File: src/rtl/multi_race_arbiter.sv
// Parallel RO-PUF race arbiter: judges NUM_PAIRS oscillator races per start pulse,
// latching first-finisher, ties and a bounded-race timeout into one result word.

module mrace_judge #(
  parameter bit TIE_WINNER = 1'b0
) (
  input  logic clk,
  input  logic rst_n,
  input  logic clear,
  input  logic en,
  input  logic f1,
  input  logic f2,
  output logic winner,
  output logic valid,
  output logic tie,
  output logic valid_nxt
);
  logic hit;

  // Only the first cycle either flag is seen counts; the pair is frozen afterwards.
  assign hit       = en & ~valid & (f1 | f2);
  assign valid_nxt = valid | hit;

  always_ff @(posedge clk) begin
    if (!rst_n) begin
      winner <= 1'b0;
      valid  <= 1'b0;
      tie    <= 1'b0;
    end else if (clear) begin
      winner <= 1'b0;
      valid  <= 1'b0;
      tie    <= 1'b0;
    end else if (hit) begin
      valid  <= 1'b1;
      tie    <= f1 & f2;
      winner <= (f1 & f2) ? TIE_WINNER : f1;
    end
  end
endmodule

module multi_race_arbiter #(
  parameter int NUM_PAIRS      = 8,
  parameter int TIMEOUT_CYCLES = 1024,
  parameter bit TIE_WINNER     = 1'b0
) (
  input  logic                 clk,
  input  logic                 rst_n,
  input  logic                 start,
  input  logic [NUM_PAIRS-1:0] finished1,
  input  logic [NUM_PAIRS-1:0] finished2,
  output logic [NUM_PAIRS-1:0] winner,
  output logic [NUM_PAIRS-1:0] valid,
  output logic [NUM_PAIRS-1:0] tie,
  output logic                 busy,
  output logic                 done,
  output logic                 timed_out
);
  localparam int CW = $clog2(TIMEOUT_CYCLES + 1);
  localparam logic [CW-1:0] CNT_LAST = CW'(TIMEOUT_CYCLES - 1);
  localparam logic [CW-1:0] CNT_MAX  = CW'(TIMEOUT_CYCLES);

  typedef enum logic [1:0] {IDLE, RACE, DONE} state_t;

  state_t               state, state_nxt;
  logic [CW-1:0]        cnt;
  logic                 enter, racing, tmo, all_valid;
  logic [NUM_PAIRS-1:0] valid_nxt;

  assign racing    = (state == RACE);
  assign tmo       = racing && (cnt == CNT_LAST);
  assign all_valid = &valid;

  mrace_judge #(.TIE_WINNER(TIE_WINNER)) u_judge [NUM_PAIRS-1:0] (
    .clk       (clk),
    .rst_n     (rst_n),
    .clear     (enter),
    .en        (racing),
    .f1        (finished1),
    .f2        (finished2),
    .winner    (winner),
    .valid     (valid),
    .tie       (tie),
    .valid_nxt (valid_nxt)
  );

  always_ff @(posedge clk) begin
    if (!rst_n) state <= IDLE;
    else        state <= state_nxt;
  end

  always_comb begin
    state_nxt = state;
    enter     = 1'b0;
    case (state)
      IDLE, DONE: if (start) begin
        state_nxt = RACE;
        enter     = 1'b1;
      end
      RACE: if (all_valid || tmo) state_nxt = DONE;
      default: state_nxt = IDLE;
    endcase
  end

  // Saturating race-cycle counter; RACE never outlives TIMEOUT_CYCLES cycles.
  always_ff @(posedge clk) begin
    if (!rst_n)                      cnt <= '0;
    else if (enter)                  cnt <= '0;
    else if (racing && cnt != CNT_MAX) cnt <= cnt + CW'(1);
  end

  // A pair resolving in the timeout cycle still counts, so look at next-cycle valid.
  always_ff @(posedge clk) begin
    if (!rst_n)                    timed_out <= 1'b0;
    else if (enter)                timed_out <= 1'b0;
    else if (tmo && !all_valid)    timed_out <= ~&valid_nxt;
  end

  always_ff @(posedge clk) begin
    if (!rst_n) begin
      busy <= 1'b0;
      done <= 1'b0;
    end else begin
      busy <= (state_nxt == RACE);
      done <= (state_nxt == DONE);
    end
  end
endmodule

File: config.mk
export PLATFORM = asap7
export DESIGN_NAME = multi_race_arbiter
export DESIGN_NICKNAME = d
export VERILOG_FILES = /design/src/rtl/multi_race_arbiter.sv
export SDC_FILE = /design/constraint.sdc
export NUM_CORES = 1
export LEC_CHECK = 0
export BUFFER_PORTS_ARGS = -buffer_cell BUFx2_ASAP7_75t_R
export CAP_MARGIN = 15
export CORE_MARGIN = 1
export CORE_UTILIZATION = 55
export CORNER = TC
export CTS_CLUSTER_DIAMETER = 5
export DETAILED_ROUTE_END_ITERATION = 6
export GPL_TIMING_DRIVEN = 0
export PLACE_DENSITY = 0.92
export SLEW_MARGIN = 10
export SYNTH_ARGS = -nofsm -noshare
export SYNTH_HDL_FRONTEND = slang
export SYNTH_SLANG_ARGS = --single-unit
File: constraint.sdc
# times in ps, capacitances in fF
create_clock -name clk -period 778 [get_ports clk]
set_input_delay 77.8 -clock clk [delete_from_list [all_inputs] [get_ports clk]]
set_output_delay 77.8 -clock clk [all_outputs]
set_load 0.5 [all_outputs]
File: asap7_excerpts/config.mk
# From asap7/config.mk (excerpt)
# A value set with ?= is a default, which the design's own settings replace.
export DONT_USE_CELLS          = *x1p*_ASAP7* *xp*_ASAP7*
export DONT_USE_CELLS          += SDF* ICG*
export IO_PLACER_H             ?= M4
export IO_PLACER_V             ?= M5
export PLACE_DENSITY ?= 0.60
export MIN_ROUTING_LAYER       ?= M2
export MIN_CLK_ROUTING_LAYER   ?= M4
export MAX_ROUTING_LAYER       ?= M7
File: asap7_excerpts/tech.lef
# From asap7/lef/asap7_tech_1x_201209.lef (excerpt)
LAYER M2
  TYPE ROUTING ;
  DIRECTION HORIZONTAL ;
  WIDTH 0.018 ;
  PITCH 0.045 0.036 ;
END M2
LAYER M3
  TYPE ROUTING ;
  DIRECTION VERTICAL ;
  PITCH 0.036 ;
  WIDTH 0.018 ;
END M3
LAYER M4
  TYPE ROUTING ;
  DIRECTION HORIZONTAL ;
  PITCH 0.048 ;
  WIDTH 0.024 ;
END M4
LAYER M5
  TYPE ROUTING ;
  DIRECTION VERTICAL ;
  PITCH 0.048 ;
  WIDTH 0.024 ;
END M5
LAYER M6
  TYPE ROUTING ;
  DIRECTION HORIZONTAL ;
  PITCH 0.064 ;
  WIDTH 0.032 ;
END M6
LAYER M7
  TYPE ROUTING ;
  DIRECTION VERTICAL ;
  PITCH 0.064 ;
  WIDTH 0.032 ;
  TYPE ROUTING ;
  DIRECTION VERTICAL ;
END M7
# From asap7/lef/asap7sc7p5t_28_R_1x_220121a.lef (excerpt)
SITE asap7sc7p5t
  CLASS CORE ;
  SIZE 0.054 BY 0.270 ;
END asap7sc7p5t
File: asap7_excerpts/setRC.tcl
# From asap7/setRC.tcl (excerpt)
# Resistance in kohm and capacitance in fF, per um of wire. Final timing uses extracted values instead.
set_layer_rc -layer M2 -resistance 4.62311E-02 -capacitance 1.84542E-01
set_layer_rc -layer M3 -resistance 3.63251E-02 -capacitance 1.53955E-01
set_layer_rc -layer M4 -resistance 2.03083E-02 -capacitance 1.89434E-01
set_layer_rc -layer M5 -resistance 1.93005E-02 -capacitance 1.71593E-01
set_layer_rc -layer M6 -resistance 1.18619E-02 -capacitance 1.76146E-01
set_layer_rc -layer M7 -resistance 1.25311E-02 -capacitance 1.47030E-01
set_wire_rc -signal -resistance 3.23151E-02 -capacitance 1.73323E-01
set_wire_rc -clock -resistance 5.13971E-02 -capacitance 1.44549E-01
File: asap7_excerpts/cells.lib
/* An excerpt, not the whole library; the values are those that the flow read. It holds, for a
   selection of cell families, the type with the most total area after synthesis of run 1. Some
   cells of the worst setup path after synthesis of run 1 are included. Some of that path's arcs
   have their delay table, with only the index points near the path's slews and loads. The other
   tables are samples, cut to their first index points. Units and nominal conditions, the same in
   each file, are given once. Everything else is left out. */
/* asap7/lib/NLDM/asap7sc7p5t_INVBUF_RVT_TT_nldm_220122.lib.gz */
library (asap7sc7p5t_INVBUF_RVT_TT_nldm_211120) {
  delay_model : table_lookup;
  capacitive_load_unit (1,ff);
  leakage_power_unit : "1pW";
  time_unit : "1ps";
  voltage_unit : "1V";
  nom_temperature : 25;
  nom_voltage : 0.7;
  operating_conditions (PVT_0P7V_25C) {
    process : 1;
    temperature : 25;
    voltage : 0.7;
  }
  lu_table_template (delay_template_7x7_x1) {
    variable_1 : input_net_transition;
    variable_2 : total_output_net_capacitance;
  }
  power_lut_template (power_template_7x7_x1) {
    variable_1 : input_transition_time;
    variable_2 : total_output_net_capacitance;
  }
  cell (BUFx2_ASAP7_75t_R) {
    area : 0.0729;
    leakage_power () {
      value : 136.426;
    }
    pin (Y) {
      direction : output;
      function : "A";
      internal_power () {
        related_pin : "A";
        rise_power (power_template_7x7_x1) {
          index_1 ("5, 10, 20");
          index_2 ("1.44, 2.88");
          values ( \
            "0.173793, 0.182104", \
            "0.170148, 0.177769", \
            "0.162561, 0.167426" \
          );
        }
      }
    }
    pin (A) {
      direction : input;
      capacitance : 0.534279;
      rise_capacitance : 0.534279;
      fall_capacitance : 0.53423;
    }
  }
  cell (BUFx6f_ASAP7_75t_R) {
    area : 0.1458;
    pin (Y) {
      direction : output;
      function : "A";
      timing () {
        related_pin : "A";
        timing_sense : positive_unate;
        timing_type : combinational;
        cell_fall (delay_template_7x7_x1) {
          index_1 ("5, 10, 20, 40");
          index_2 ("5.76, 11.52");
          values ( \
            "18.1043, 21.8641", \
            "19.9362, 23.7036", \
            "23.4789, 27.2467", \
            "29.6023, 33.501" \
          );
        }
      }
    }
    pin (A) {
      direction : input;
      capacitance : 1.20287;
      rise_capacitance : 1.20169;
      fall_capacitance : 1.20287;
    }
  }
}
/* asap7/lib/NLDM/asap7sc7p5t_OA_RVT_TT_nldm_211120.lib.gz */
library (asap7sc7p5t_OA_RVT_TT_nldm_211120) {
  lu_table_template (delay_template_7x7_x1) {
    variable_1 : input_net_transition;
    variable_2 : total_output_net_capacitance;
  }
  cell (OAI21x1_ASAP7_75t_R) {
    area : 0.11664;
    pin (Y) {
      direction : output;
      function : "(!A1 * !A2) + (!B)";
      timing () {
        related_pin : "A2";
        timing_sense : negative_unate;
        timing_type : combinational;
        cell_rise (delay_template_7x7_x1) {
          index_1 ("20, 40, 80");
          index_2 ("0.72, 1.44, 2.88");
          values ( \
            "14.1583, 17.2087, 22.8561", \
            "17.7709, 21.4119, 27.9083", \
            "22.9054, 27.3503, 35.5232" \
          );
        }
      }
    }
    pin (A1) {
      direction : input;
      capacitance : 1.1124;
      rise_capacitance : 1.1124;
      fall_capacitance : 1.09705;
    }
    pin (A2) {
      direction : input;
      capacitance : 0.952497;
      rise_capacitance : 0.952497;
      fall_capacitance : 0.952422;
    }
    pin (B) {
      direction : input;
      capacitance : 1.25069;
      rise_capacitance : 1.24855;
      fall_capacitance : 1.25069;
    }
  }
}
/* asap7/lib/NLDM/asap7sc7p5t_SEQ_RVT_TT_nldm_220123.lib */
library (asap7sc7p5t_SEQ_RVT_TT_nldm_220123) {
  lu_table_template (delay_template_7x7) {
    variable_1 : input_net_transition;
    variable_2 : total_output_net_capacitance;
  }
  power_lut_template (passive_power_template_7x1) {
    variable_1 : input_transition_time;
  }
  cell (DFFHQNx1_ASAP7_75t_R) {
    area : 0.2916;
    leakage_power () {
      value : 229.737;
    }
    pin (QN) {
      direction : output;
      function : "IQN";
      timing () {
        related_pin : "CLK";
        timing_sense : non_unate;
        timing_type : rising_edge;
        cell_fall (delay_template_7x7) {
          index_1 ("5, 10");
          index_2 ("2.88, 5.76");
          values ( \
            "58.9449, 71.3712", \
            "60.6831, 73.1098" \
          );
        }
      }
    }
    pin (CLK) {
      direction : input;
      capacitance : 0.474736;
      rise_capacitance : 0.474467;
      fall_capacitance : 0.474736;
      internal_power () {
        when : "(!D * !QN)";
        fall_power (passive_power_template_7x1) {
          index_1 ("5, 10, 20");
          values ( \
            "0.573837, 0.570405, 0.564506" \
          );
        }
      }
    }
    pin (D) {
      direction : input;
      capacitance : 0.558822;
      rise_capacitance : 0.558822;
      fall_capacitance : 0.555706;
    }
    ff (IQN,IQNN) {
      clocked_on : "CLK";
      next_state : "!D";
    }
  }
}
/* asap7/lib/NLDM/asap7sc7p5t_SIMPLE_RVT_TT_nldm_211120.lib.gz */
library (asap7sc7p5t_SIMPLE_RVT_TT_nldm_211120) {
  lu_table_template (delay_template_7x7_x1) {
    variable_1 : input_net_transition;
    variable_2 : total_output_net_capacitance;
  }
  cell (AND3x2_ASAP7_75t_R) {
    area : 0.10206;
    pin (Y) {
      direction : output;
      function : "(A * B * C)";
      timing () {
        related_pin : "B";
        timing_sense : positive_unate;
        timing_type : combinational;
        cell_rise (delay_template_7x7_x1) {
          index_1 ("5, 10, 20");
          index_2 ("1.44, 2.88, 5.76");
          values ( \
            "27.904, 32.1262, 39.1463", \
            "29.0595, 33.2905, 40.3121", \
            "31.3807, 35.5937, 42.6091" \
          );
        }
      }
    }
    pin (A) {
      direction : input;
      capacitance : 0.590458;
      rise_capacitance : 0.589166;
      fall_capacitance : 0.590458;
    }
    pin (B) {
      direction : input;
      capacitance : 0.550805;
      rise_capacitance : 0.550805;
      fall_capacitance : 0.539369;
    }
    pin (C) {
      direction : input;
      capacitance : 0.584114;
      rise_capacitance : 0.584114;
      fall_capacitance : 0.571866;
    }
  }
  cell (OR3x1_ASAP7_75t_R) {
    area : 0.08748;
    leakage_power () {
      value : 98.7865;
    }
    pin (Y) {
      direction : output;
      function : "(A) + (B) + (C)";
      timing () {
        related_pin : "C";
        timing_sense : positive_unate;
        timing_type : combinational;
        cell_fall (delay_template_7x7_x1) {
          index_1 ("5, 10, 20");
          index_2 ("0.72, 1.44");
          values ( \
            "27.9606, 31.5357", \
            "29.074, 32.6708", \
            "31.1625, 34.7543" \
          );
        }
      }
    }
    pin (A) {
      direction : input;
      capacitance : 0.591509;
      rise_capacitance : 0.591509;
      fall_capacitance : 0.589412;
    }
    pin (B) {
      direction : input;
      capacitance : 0.553062;
      rise_capacitance : 0.541743;
      fall_capacitance : 0.553062;
    }
    pin (C) {
      direction : input;
      capacitance : 0.553348;
      rise_capacitance : 0.540973;
      fall_capacitance : 0.553348;
    }
  }
  cell (OR4x1_ASAP7_75t_R) {
    area : 0.10206;
    pin (Y) {
      direction : output;
      function : "(A) + (B) + (C) + (D)";
      timing () {
        related_pin : "C";
        timing_sense : positive_unate;
        timing_type : combinational;
        cell_fall (delay_template_7x7_x1) {
          index_1 ("20, 40");
          index_2 ("0.72, 1.44, 2.88");
          values ( \
            "39.0437, 43.1296, 49.7185", \
            "42.902, 46.9748, 53.553" \
          );
        }
      }
    }
    pin (A) {
      direction : input;
      capacitance : 0.596175;
      rise_capacitance : 0.596175;
      fall_capacitance : 0.592498;
    }
    pin (B) {
      direction : input;
      capacitance : 0.551855;
      rise_capacitance : 0.541074;
      fall_capacitance : 0.551855;
    }
    pin (C) {
      direction : input;
      capacitance : 0.547777;
      rise_capacitance : 0.537029;
      fall_capacitance : 0.547777;
    }
    pin (D) {
      direction : input;
      capacitance : 0.567232;
      rise_capacitance : 0.554792;
      fall_capacitance : 0.567232;
    }
  }
}
Use of the excerpt's cells after synthesis of run 1:

Cells by type
* DFFHQNx1: number 38, area of all instances 11.081 um^2
* BUFx2: number 33, area of all instances 2.406 um^2
* OR3x1: number 21, area of all instances 1.837 um^2
* OR4x1: number 8, area of all instances 0.816 um^2
* OAI21x1: number 6, area of all instances 0.700 um^2
* BUFx6f: number 1, area of all instances 0.146 um^2
* AND3x2: number 1, area of all instances 0.102 um^2
* other types (17): number 133, area of all instances 12.524 um^2
* all cells: number 241, area of all instances 29.612 um^2

Cell delays on the worst setup path before layout of run 1:

Ideal clock, no wire load.

* kind: register -> register
* clock arrival at the launching flip-flop: 0.0 ps

Arc by arc
* DFFHQNx1: timing arc CLK -> QN, edges rise -> fall, input slew 0.0 ps, fanout 4, output load 3.10 fF, arc delay 58.2 ps
* OR4x1: timing arc C -> Y, edges fall -> fall, input slew 36.4 ps, fanout 1, output load 0.55 fF, arc delay 41.3 ps
* OR3x1: timing arc C -> Y, edges fall -> fall, input slew 13.1 ps, fanout 1, output load 1.20 fF, arc delay 32.1 ps
* BUFx6f: timing arc A -> Y, edges fall -> fall, input slew 15.4 ps, fanout 9, output load 6.18 fF, arc delay 22.1 ps
* OR4x1: timing arc B -> Y, edges fall -> fall, input slew 11.8 ps, fanout 4, output load 2.53 fF, arc delay 44.8 ps
* OAI21x1: timing arc A2 -> Y, edges fall -> rise, input slew 26.4 ps, fanout 1, output load 0.55 fF, arc delay 14.6 ps
* AND3x2: timing arc B -> Y, edges rise -> rise, input slew 15.8 ps, fanout 1, output load 0.56 fF, arc delay 27.8 ps

* arrival time: 240.9 ps
* required time: 757.8 ps
* path slack: 516.9 ps

==> out/qor.txt, run 1 <==
Setup TNS Final = 0 ps
Total track usage = 7.852%
Synth cell types = 24
Syn nets = 260
Die area = 87.18 um2
Buffers on Ports = 45
Initial Util = 57.86%
CP peak stage delay = 61 ps
Tmin final = 289.0 ps
Max H-tree Level = 2
Startpoint types = flip-flop
RSZ-0062 raised after global routing = false
ANT cells = 0
Mapped cell area = 29.61 um2
Die width = 9.337 um
First-pass GRT wire length = 873 um
Row count = 26
Category of the most critical setup path = flip-flop to flip-flop
Maximum VDD drop = 0.7625 mV
Post-CTS sizing = 0
Max-cap violations = 0
Worst Hold Class = primary input to flip-flop
DR vias/cell = 6.380
Root Driver = BUFx2
DR DRC count = 0
Fraction of layout cells with a size suffix above 1 = 41.98%
Vias in the first global route = 2088
Clock transition at path regs = 31 ps
Placer's final routability congestion estimate = 0.5098
Critical Path RT = 819 ps
Wire length per cell = 1.574 um
Final Hold Vio Count = 0
Top FF cell, synth = DFFHQNx1
Cts bufs inserted = 5
Worst-Skew Late Latency = 53 ps
Crit-path cells = BUFx2 > BUFx2 > AOI21x1 > BUFx2 > AND3x2
Worst Setup End Kind = flip-flop
Seq/Total Area, Yosys = 37.42%
Ys Warns = 1
Fin crit share = 37.15%
CTS tree = built
Core area = 51.18 um2
Nets = 312
ANT nets after route = 0
Final WL = 543 um
GRT overflow = 0
Flops & latches, synth = 38
Layout area overhead = 17.92%
DR vias = 2201
Worst slew pin tran = 99.84 ps
Clk sinks = 38
F_max = 3.460 GHz
Postcts setup bufs = 0
Clk buf depth = 2
Leakage = 31.85 nW
Status = complete, no violations
Post-synthesis area per instance = 0.1229 um2
Worst clock skew = 4.570 ps
# IOs = 46
Pin count of the biggest net entering global routing = 11
WP data arrival = 330 ps
Cells after synthesis = 241
Worst path slowest cell = DFFHQNx1
Hold_buf cts = 0
Setup violators final = 0
Die Y-Extent = 9.337 um
FFs w/ async S/R, synth = 0%
Setup Slack @ Placement = 483.0 ps
Initial drt markers = 59
Slew Viols, Final = 0
Crit path top cell by count = BUFx2
Hpwl dp = 412.6 um
P per Cell Area = 3116 mW/mm2
First-pass DRT Iterations = 4
Relative slew slack = 68.80%
Final worst slack = 489.0 ps
Crit-path max FO = 10
[path summary, 6_finish.rpt]
path | slack (ps) | endpoint | startpoint | cells after the start
max | 489 | timed_out | state[0] | 5
min | 43 | state[0] | rst_n | 2
max reg2reg | 489 | timed_out | state[0] | 5
min reg2reg | 67 | timed_out | timed_out | 2
[cell usage after synthesis (2+ instances only)]
cell | number | area (um2)
DFFHQNx1 | 38 | 11.08
INVx1 | 38 | 1.662
BUFx2 | 33 | 2.406
OR3x1 | 21 | 1.837
AND3x1 | 14 | 1.225
AND2x2 | 13 | 1.137
AND4x1 | 10 | 1.021
AO21x1 | 9 | 0.7873
OA211x2 | 9 | 1.050
AOI211x1 | 8 | 1.400
NOR2x1 | 8 | 0.6998
OA31x2 | 8 | 1.750
OR4x1 | 8 | 0.8165
OAI21x1 | 6 | 0.6998
NAND2x1 | 4 | 0.3499
AOI21x1 | 3 | 0.3499
OR2x2 | 3 | 0.2624
XOR2x2 | 2 | 0.3208
[layer usage]
metal	global-route usage, %	routed length [um]	share of wire, %
M7	0	0	0
M4	3.000	61	11
M2	16.78	201	37
M6	0	0	0
M5	2.986	22	4.1
M3	15.53	257	47
[worst max-delay path: cells and delay by family, from the launching register on]
kind	cells	cell delay, ps
AND/OR/NAND/NOR	1	35
buffers and inverters	3	135
AO/OA/AOI/OAI	1	44
flip-flops	1	61
[area by class of cell]
class	instances	area (um2)
multi-input cells	131	14.32
fillers	266	16.26
flip-flops and latches	38	11.08
repair buffers	45	3.281
well taps	52	1.516
clock buffers	7	0.5103
inverters	38	1.662
plain buffers	34	2.552
[report_power, final]
part	switching [W]	internal (W)	leakage, nW
clock	0.0000177	0.00000908	0.477
combinational	0.0000105	0.0000103	23.0
sequential	0.00000136	0.0000598	8.38
total	0.0000296	0.0000792	31.8
[cells by family (layout without fill, tap and decap cells)]
family / after synthesis / after routing / synth area share, %
buffers and inverters: 72 / 124 / 14.23
AOI/OAI and AO/OA: 44 / 44 / 20.78
xor gates and xnor gates: 3 / 3 / 1.625
and+or+nand+nor: 84 / 84 / 25.95
DFF: 38 / 38 / 37.42
[registers in the layout (all words and copies together), names as in the netlist]
| name | count |
|---|---|
| cnt | 11 |
| state | 2 |
| timed_out | 1 |
| u_judge.tie | 8 |
| u_judge.valid | 8 |
| u_judge.winner | 8 |
[layout by cell type, fill, tap and decap left out]
cell type | Yosys | layout
OR2x2 | 3 | 3
DFFHQNx1 | 38 | 38
AOI211x1 | 8 | 8
AND3x1 | 14 | 14
BUFx6f | 1 | 1
OR4x1 | 8 | 8
BUFx2 | 33 | 85
OAI21x1 | 6 | 6
AND2x2 | 13 | 13
AND5x1 | 1 | 1
NOR2x1 | 8 | 8
XOR2x2 | 2 | 2
AOI21x1 | 3 | 3
OA211x2 | 9 | 9
NAND2x1 | 4 | 4
OR5x1 | 1 | 1
OA31x2 | 8 | 8
OR3x1 | 21 | 21
XNOR2x2 | 1 | 1
AO21x1 | 9 | 9
AND3x2 | 1 | 1
INVx1 | 38 | 38
AND4x1 | 10 | 10
AO32x1 | 1 | 1
[stage by stage]
stage	instance area (um2)	util, %	hold WS [ps]	total power (W)	std cells
final	34.92	68.23	42.61	0.0001088	345
after global routing	34.92	68.23	40.14	0.0001114	345
after detailed placement	34.41	67.24	68.91	0.00008449	338
after global placement	34.41	67.24	69.08	0.00008419	338
after CTS	34.92	68.23	41.89	0.0001090	345
after floorplan	29.61	-	64.76	0.00007842	241
(Power assumes the default switching activity.)
==> run 2: changes to the inputs <==
--- a/config.mk
+++ b/config.mk
@@ -8,12 +8,12 @@
 export BUFFER_PORTS_ARGS = -buffer_cell BUFx2_ASAP7_75t_R
 export CAP_MARGIN = 15
 export CORE_MARGIN = 1
-export CORE_UTILIZATION = 55
+export CORE_UTILIZATION = 50
 export CORNER = TC
 export CTS_CLUSTER_DIAMETER = 5
 export DETAILED_ROUTE_END_ITERATION = 6
 export GPL_TIMING_DRIVEN = 0
-export PLACE_DENSITY = 0.92
+export PLACE_DENSITY = 0.88
 export SLEW_MARGIN = 10
 export SYNTH_ARGS = -nofsm -noshare
 export SYNTH_HDL_FRONTEND = slang
==> constraint.sdc (replaced) <==
# times in ps, capacitances in fF
create_clock -name clk -period 240 [get_ports clk]
set_input_delay 24 -clock clk [delete_from_list [all_inputs] [get_ports clk]]
set_output_delay 24 -clock clk [all_outputs]
set_load 0.5 [all_outputs]
==> out/qor.txt, run 2 (synthesis results as in run 1) <==
First-pass DRT Iterations = 2 (-2)
Initial drt markers = 50 (-15%)
Combinational power share = 18.1% (-1.0 points)
Leakage = 34.40 nW (+8.0%)
Wire length per cell = 1.557 um (-1.1%)
Die Y-Extent = 9.695 um (+3.8%)
Worst slew pin tran = 99.89 ps (+0.04730 ps)
P per Cell Area = 10720 mW/mm2 (+240%)
Largest register FFs = 11 (unchanged)
ANT cells = 0 (unchanged)
Final cell count without fillers = 359 (+4.1%)
Row count = 28 (+7.7%)
WP data arrival = 293 ps (-37 ps)
Hpwl dp = 424.2 um (+2.8%)
Root Driver = BUFx2
F_max = 3.919 GHz (+13%)
First-pass GRT wire length = 920 um (+5.4%)
Sw frac = 26.30% (-0.88 points)
Die width = 9.695 um (+3.8%)
P_sw = 0.0001025 W (+250%)
Setup Slack @ Placement = -30.22 ps (-513.2 ps)
Category of the most critical setup path = flip-flop to flip-flop
Maximum VDD drop = 3.195 mV (+320%)
Placer's final routability congestion estimate = 0.5082 (-0.31%)
Top reg by flops = cnt
Power Total = 0.0003899 W (+260%)
M4 wire len = 49 um (-20%)
GRT overflow = 0 (unchanged)
Worst clock skew = 5.221 ps (+0.6515 ps)
Most frequent cells in the layout = 79 x BUFx2, 38 x INVx1, 38 x DFFHQNx1, 20 x OR3x1, 14 x AND3x1
DR vias/cell = 6.345 (-0.54%)
Max-cap violations = 0 (unchanged)
WL M3 = 272 um (+5.8%)
Pin count of the biggest net entering global routing = 18 (+7)
Int Pwr = 0.0002873 W (+260%)
Clk pwr share = 31.1% (+6.5 points)
Setup TNS Final = -50.00 ps (-50.00 ps)
Final worst slack = -15.15 ps (-504.2 ps)
Clk sinks = 38 (unchanged)
Fraction of layout cells with a size suffix above 1 = 44.55% (+2.6 points)
Clk buf depth = 2 (unchanged)
DR vias = 2278 (+3.5%)
Sequential share of power = 50.8% (-5.5 points)
Buffers on Ports = 45 (unchanged)
Most common cell after layout, fill and taps aside = BUFx2
Setup violators final = 5 (+5)
Status = finished with violations
Fin crit share = 106.3% (+69 points)
Worst Setup End Kind = flip-flop
Die area = 93.99 um2 (+7.8%)
Layout Utilization = 62.75% (-5.5 points)
RSZ-0062 raised after global routing = true
Cts bufs inserted = 5 (unchanged)
Initial Util = 51.08% (-6.8 points)
Worst Hold Class = primary input to flip-flop
Critical Path RT = 278 ps (-541 ps)
Final Hold Vio Count = 0 (unchanged)
Filler cell count = 281 (+5.6%)
Final WL = 559 um (+2.9%)
Clock transition at path regs = 38 ps (+7 ps)
DR DRC count = 0 (unchanged)
CTS tree = built
Crit-path max FO = 6 (-4)
Placed cells = 342 (+1.2%)
# IOs = 46 (unchanged)
ANT nets after route = 0 (unchanged)
Relative slew slack = 68.78% (about the same)
Vias in the first global route = 2129 (+2.0%)
Nets = 321 (+2.9%)
Total track usage = 7.445% (-0.41 points)
Slew Viols, Final = 0 (unchanged)
M2 WL = 208 um (+3.5%)
Failing checks = setup timing
Core area = 57.97 um2 (+13%)
Layout area overhead = 22.85%
Startpoint types = flip-flop
Tmin final = 255.1 ps (-33.85 ps)
Max H-tree Level = 2 (unchanged)
Worst-Skew Late Latency = 54 ps (+2 ps)
[run 2: worst max-delay path, cell delays in order (launching register included)]
cell      delay, ps
DFFHQNx1         60
OR4x1            40
OR3x2            44
OR4x1            52
AO21x1           30
AOI21x1          13
[run 2: path summary, 6_finish.rpt]
path,slack (ps),startpoint,end,cells after the start
setup reg to reg,-15,cnt[2],state[1],5
setup / recovery,-15,cnt[2],state[1],5
hold reg to reg,69,timed_out,timed_out,2
hold / removal,13,finished1[1],u_judge[1].winner,3
[run 2: per-layer routing]
| metal | vias to the layer above | track usage (%) | part of all wire (%) |
|---|---|---|---|
| M3 | 160 | 14.96 | 49 |
| M6 | 0 | 0 | 0 |
| M2 | 1169 | 15.60 | 37 |
| M7 | - | 0 | 0 |
| M1 | 921 | - | - |
| M5 | 0 | 3.474 | 5.0 |
| M4 | 28 | 2.278 | 8.8 |
[run 2: area by class of cell]
class,instances,area (um2),area share (%)
Buffer,32,2.552,7.014
Clock buffer,7,0.7727,2.124
Clock inverter,1,0.07290,0.2004
Inverter,38,1.662,4.569
Multi-Input combinational cell,131,14.39,39.56
Sequential cell,38,11.08,30.46
Tap cell,56,1.633,4.489
Timing Repair Buffer,56,4.214,11.58
[run 2: power groups by stage]
| stage | logic, W | registers (W) | clock network (W) |
|---|---|---|---|
| floorplan | 0.0000483 | 0.000206 | 0 |
| global placement | 0.0000668 | 0.000207 | 0 |
| detailed placement | 0.0000675 | 0.000207 | 0 |
| CTS | 0.0000691 | 0.000198 | 0.000123 |
| global route | 0.0000739 | 0.000198 | 0.000127 |
| finish | 0.0000706 | 0.000198 | 0.000121 |
[run 2: what timing repair did]
item | CTS | global route
hold buffers | 1 | 1
setup buffers | 9 | 1
pin swaps | 5 | 8
setup endpoints to repair | 28 | 30
resized for setup | 2 | 5
hold endpoints to repair | 1 | 1
[run 2: metrics by stage]
stage                     hold slack (ps)  area [um2]
after floorplan                     31.02       29.66
after global placement              49.38       34.57
after detailed placement            49.90       34.57
after CTS                           1.544       36.25
after global routing                10.22       36.38
final                               13.33       36.38
==> run 3: changes to the inputs <==
--- a/config.mk
+++ b/config.mk
@@ -8,12 +8,12 @@
 export BUFFER_PORTS_ARGS = -buffer_cell BUFx2_ASAP7_75t_R
 export CAP_MARGIN = 15
 export CORE_MARGIN = 1
-export CORE_UTILIZATION = 50
+export CORE_UTILIZATION = 25
 export CORNER = TC
 export CTS_CLUSTER_DIAMETER = 5
 export DETAILED_ROUTE_END_ITERATION = 6
 export GPL_TIMING_DRIVEN = 0
-export PLACE_DENSITY = 0.88
+export PLACE_DENSITY = 0.57
 export SLEW_MARGIN = 10
 export SYNTH_ARGS = -nofsm -noshare
 export SYNTH_HDL_FRONTEND = slang
==> out/qor.txt, run 3 (synthesis results as in run 1) <==
Fraction of layout cells with a size suffix above 1 = 45.81% (+1.3 points)
DR vias = 2240 (-1.7%)
Filler cell count = 576 (+100%)
# IOs = 46 (unchanged)
Die Y-Extent = 12.88 um (+33%)
Placer's final routability congestion estimate = 0.5288 (+4.1%)
Largest register FFs = 11 (unchanged)
Leakage = 36.98 nW (+7.5%)
M4 wire len = 43 um (-12%)
P per Cell Area = 11610 mW/mm2 (+8.4%)
GRT overflow = 0 (unchanged)
ANT nets after route = 0 (unchanged)
M2 WL = 256 um (+23%)
Slew Viols, Final = 0 (unchanged)
Die width = 12.88 um (+33%)
Worst slew pin tran = 98.67 ps (-1.217 ps)
Initial Util = 25.26% (-26 points)
Max H-tree Level = 2 (unchanged)
Most frequent cells in the layout = 72 x BUFx2, 38 x INVx1, 38 x DFFHQNx1, 20 x OR3x1, 18 x BUFx3
CTS tree = built
Clock transition at path regs = 26 ps (-13 ps)
Core area = 117.2 um2 (+100%)
Crit-path cells = OR4x1 > OR3x2 > OR4x1 > OR4x1 > AND3x2
Clk sinks = 38 (unchanged)
Final Hold Vio Count = 0 (unchanged)
Cts bufs inserted = 5 (unchanged)
Die area = 166.0 um2 (+77%)
Root Driver = BUFx4
Category of the most critical setup path = flip-flop to flip-flop
Crit-path max FO = 6 (unchanged)
Nets = 328 (+2.2%)
DR vias/cell = 5.744 (-9.5%)
Final worst slack = -15.80 ps (-0.6501 ps)
Worst clock skew = 4.328 ps (-0.8931 ps)
Failing checks = setup timing
Critical Path RT = 296 ps (+18 ps)
Worst path slowest cell = DFFHQNx1
Clk buf depth = 2 (unchanged)
Final Instance Area = 38.46 um2 (+5.7%)
Max-cap violations = 0 (unchanged)
WP data arrival = 312 ps (+19 ps)
Layout area overhead = 29.89%
Most common cell after layout, fill and taps aside = BUFx2
Top reg by flops = cnt
ANT cells = 0 (unchanged)
Fin crit share = 106.6% (+0.27 points)
Maximum VDD drop = 4.340 mV (+36%)
WL M3 = 303 um (+11%)
Vias in the first global route = 2125 (-0.19%)
Initial drt markers = 33 (-34%)
Row count = 40 (+43%)
Hpwl dp = 465.3 um (+9.7%)
Final WL = 628 um (+12%)
Pin count of the biggest net entering global routing = 18 (unchanged)
Startpoint types = flip-flop
Worst Setup End Kind = flip-flop
First-pass GRT wire length = 992 um (+7.8%)
Relative slew slack = 69.16% (+0.38 points)
Worst Hold Slack = 3.317 ps (-10.02 ps)
Tmin final = 255.8 ps (+0.6501 ps)
Setup violators final = 4 (-1)
F_max = 3.909 GHz (-0.25%)
Wire length per cell = 1.610 um (+3.4%)
Crit path top cell by count = OR4x1
Worst-Skew Late Latency = 58 ps (+3 ps)
Worst Hold Class = primary input to flip-flop
DR DRC count = 0 (unchanged)
Status = finished with violations
Placed Area = 35.27 um2 (+2.0%)
First-pass DRT Iterations = 4 (+2)
CP peak stage delay = 56 ps (-4 ps)
Total track usage = 4.706% (-2.7 points)
Buffers on Ports = 45 (unchanged)
RSZ-0062 raised after global routing = true
[run 3: routing by layer]
metal / vias up / track usage, % / part of all wire [%]
M7: - / 0 / 0
M6: 0 / 0 / 0
M5: 0 / 1.873 / 3.8
M4: 35 / 2.006 / 6.8
M3: 83 / 8.982 / 48
M2: 1187 / 10.22 / 41
M1: 935 / - / -
[run 3: area by class of cell]
type                            instances  area [um2]  area share (%)
Buffer                                 32       2.829           7.354
Clock buffer                            8       1.268           3.298
Inverter                               38       1.662           4.321
Multi-Input combinational cell        131       14.45           37.57
Sequential cell                        38       11.08           28.81
Tap cell                               80       2.333           6.065
Timing Repair Buffer                   63       4.841           12.59
[run 3: power by group]
part           internal, W  switching, W  leakage (nW)
registers         0.000194    0.00000425          8.38
logic            0.0000408     0.0000361          26.8
clock network     0.000104     0.0000672          1.76
total             0.000339      0.000108          37.0
[run 3: worst paths after layout]
path	endpoint	slack, ps	cells past startpoint	startpoint
max	timed_out	-16	5	cnt[0]
min	state[0]	3	3	rst_n
min reg2reg	timed_out	68	2	timed_out
max reg2reg	timed_out	-16	5	cnt[0]
[run 3: worst max-delay path: cells and delay by family (launching register included)]
family,cells,cell delay [ps]
DFF,1,56
and+or+nand+nor,5,198
[run 3: stage by stage]
stage / utilization (%) / std cells / power, W / setup WS [ps] / TNS, ps
after floorplan: - / 241 / 0.0002545 / -20.25 / -75.62
after global placement: 30.09 / 366 / 0.0002751 / -36.56 / -742.8
after detailed placement: 30.09 / 366 / 0.0002753 / -35.28 / -727.1
after CTS: 31.85 / 381 / 0.0004420 / -15.49 / -97.75
after global routing: 32.81 / 390 / 0.0004594 / -20.05 / -88.01
final: 32.81 / 390 / 0.0004467 / -15.80 / -38.95
[run 3: what timing repair did]
item | 4_1_cts | 5_1_grt
cloned | 0 | 1
hold buffers | 1 | 0
endpoints found under the setup margin | 30 | 30
setup buffers | 7 | 9
endpoints found under the hold margin | 1 | 0
pin swaps | 3 | 8
gates resized for setup | 6 | 10
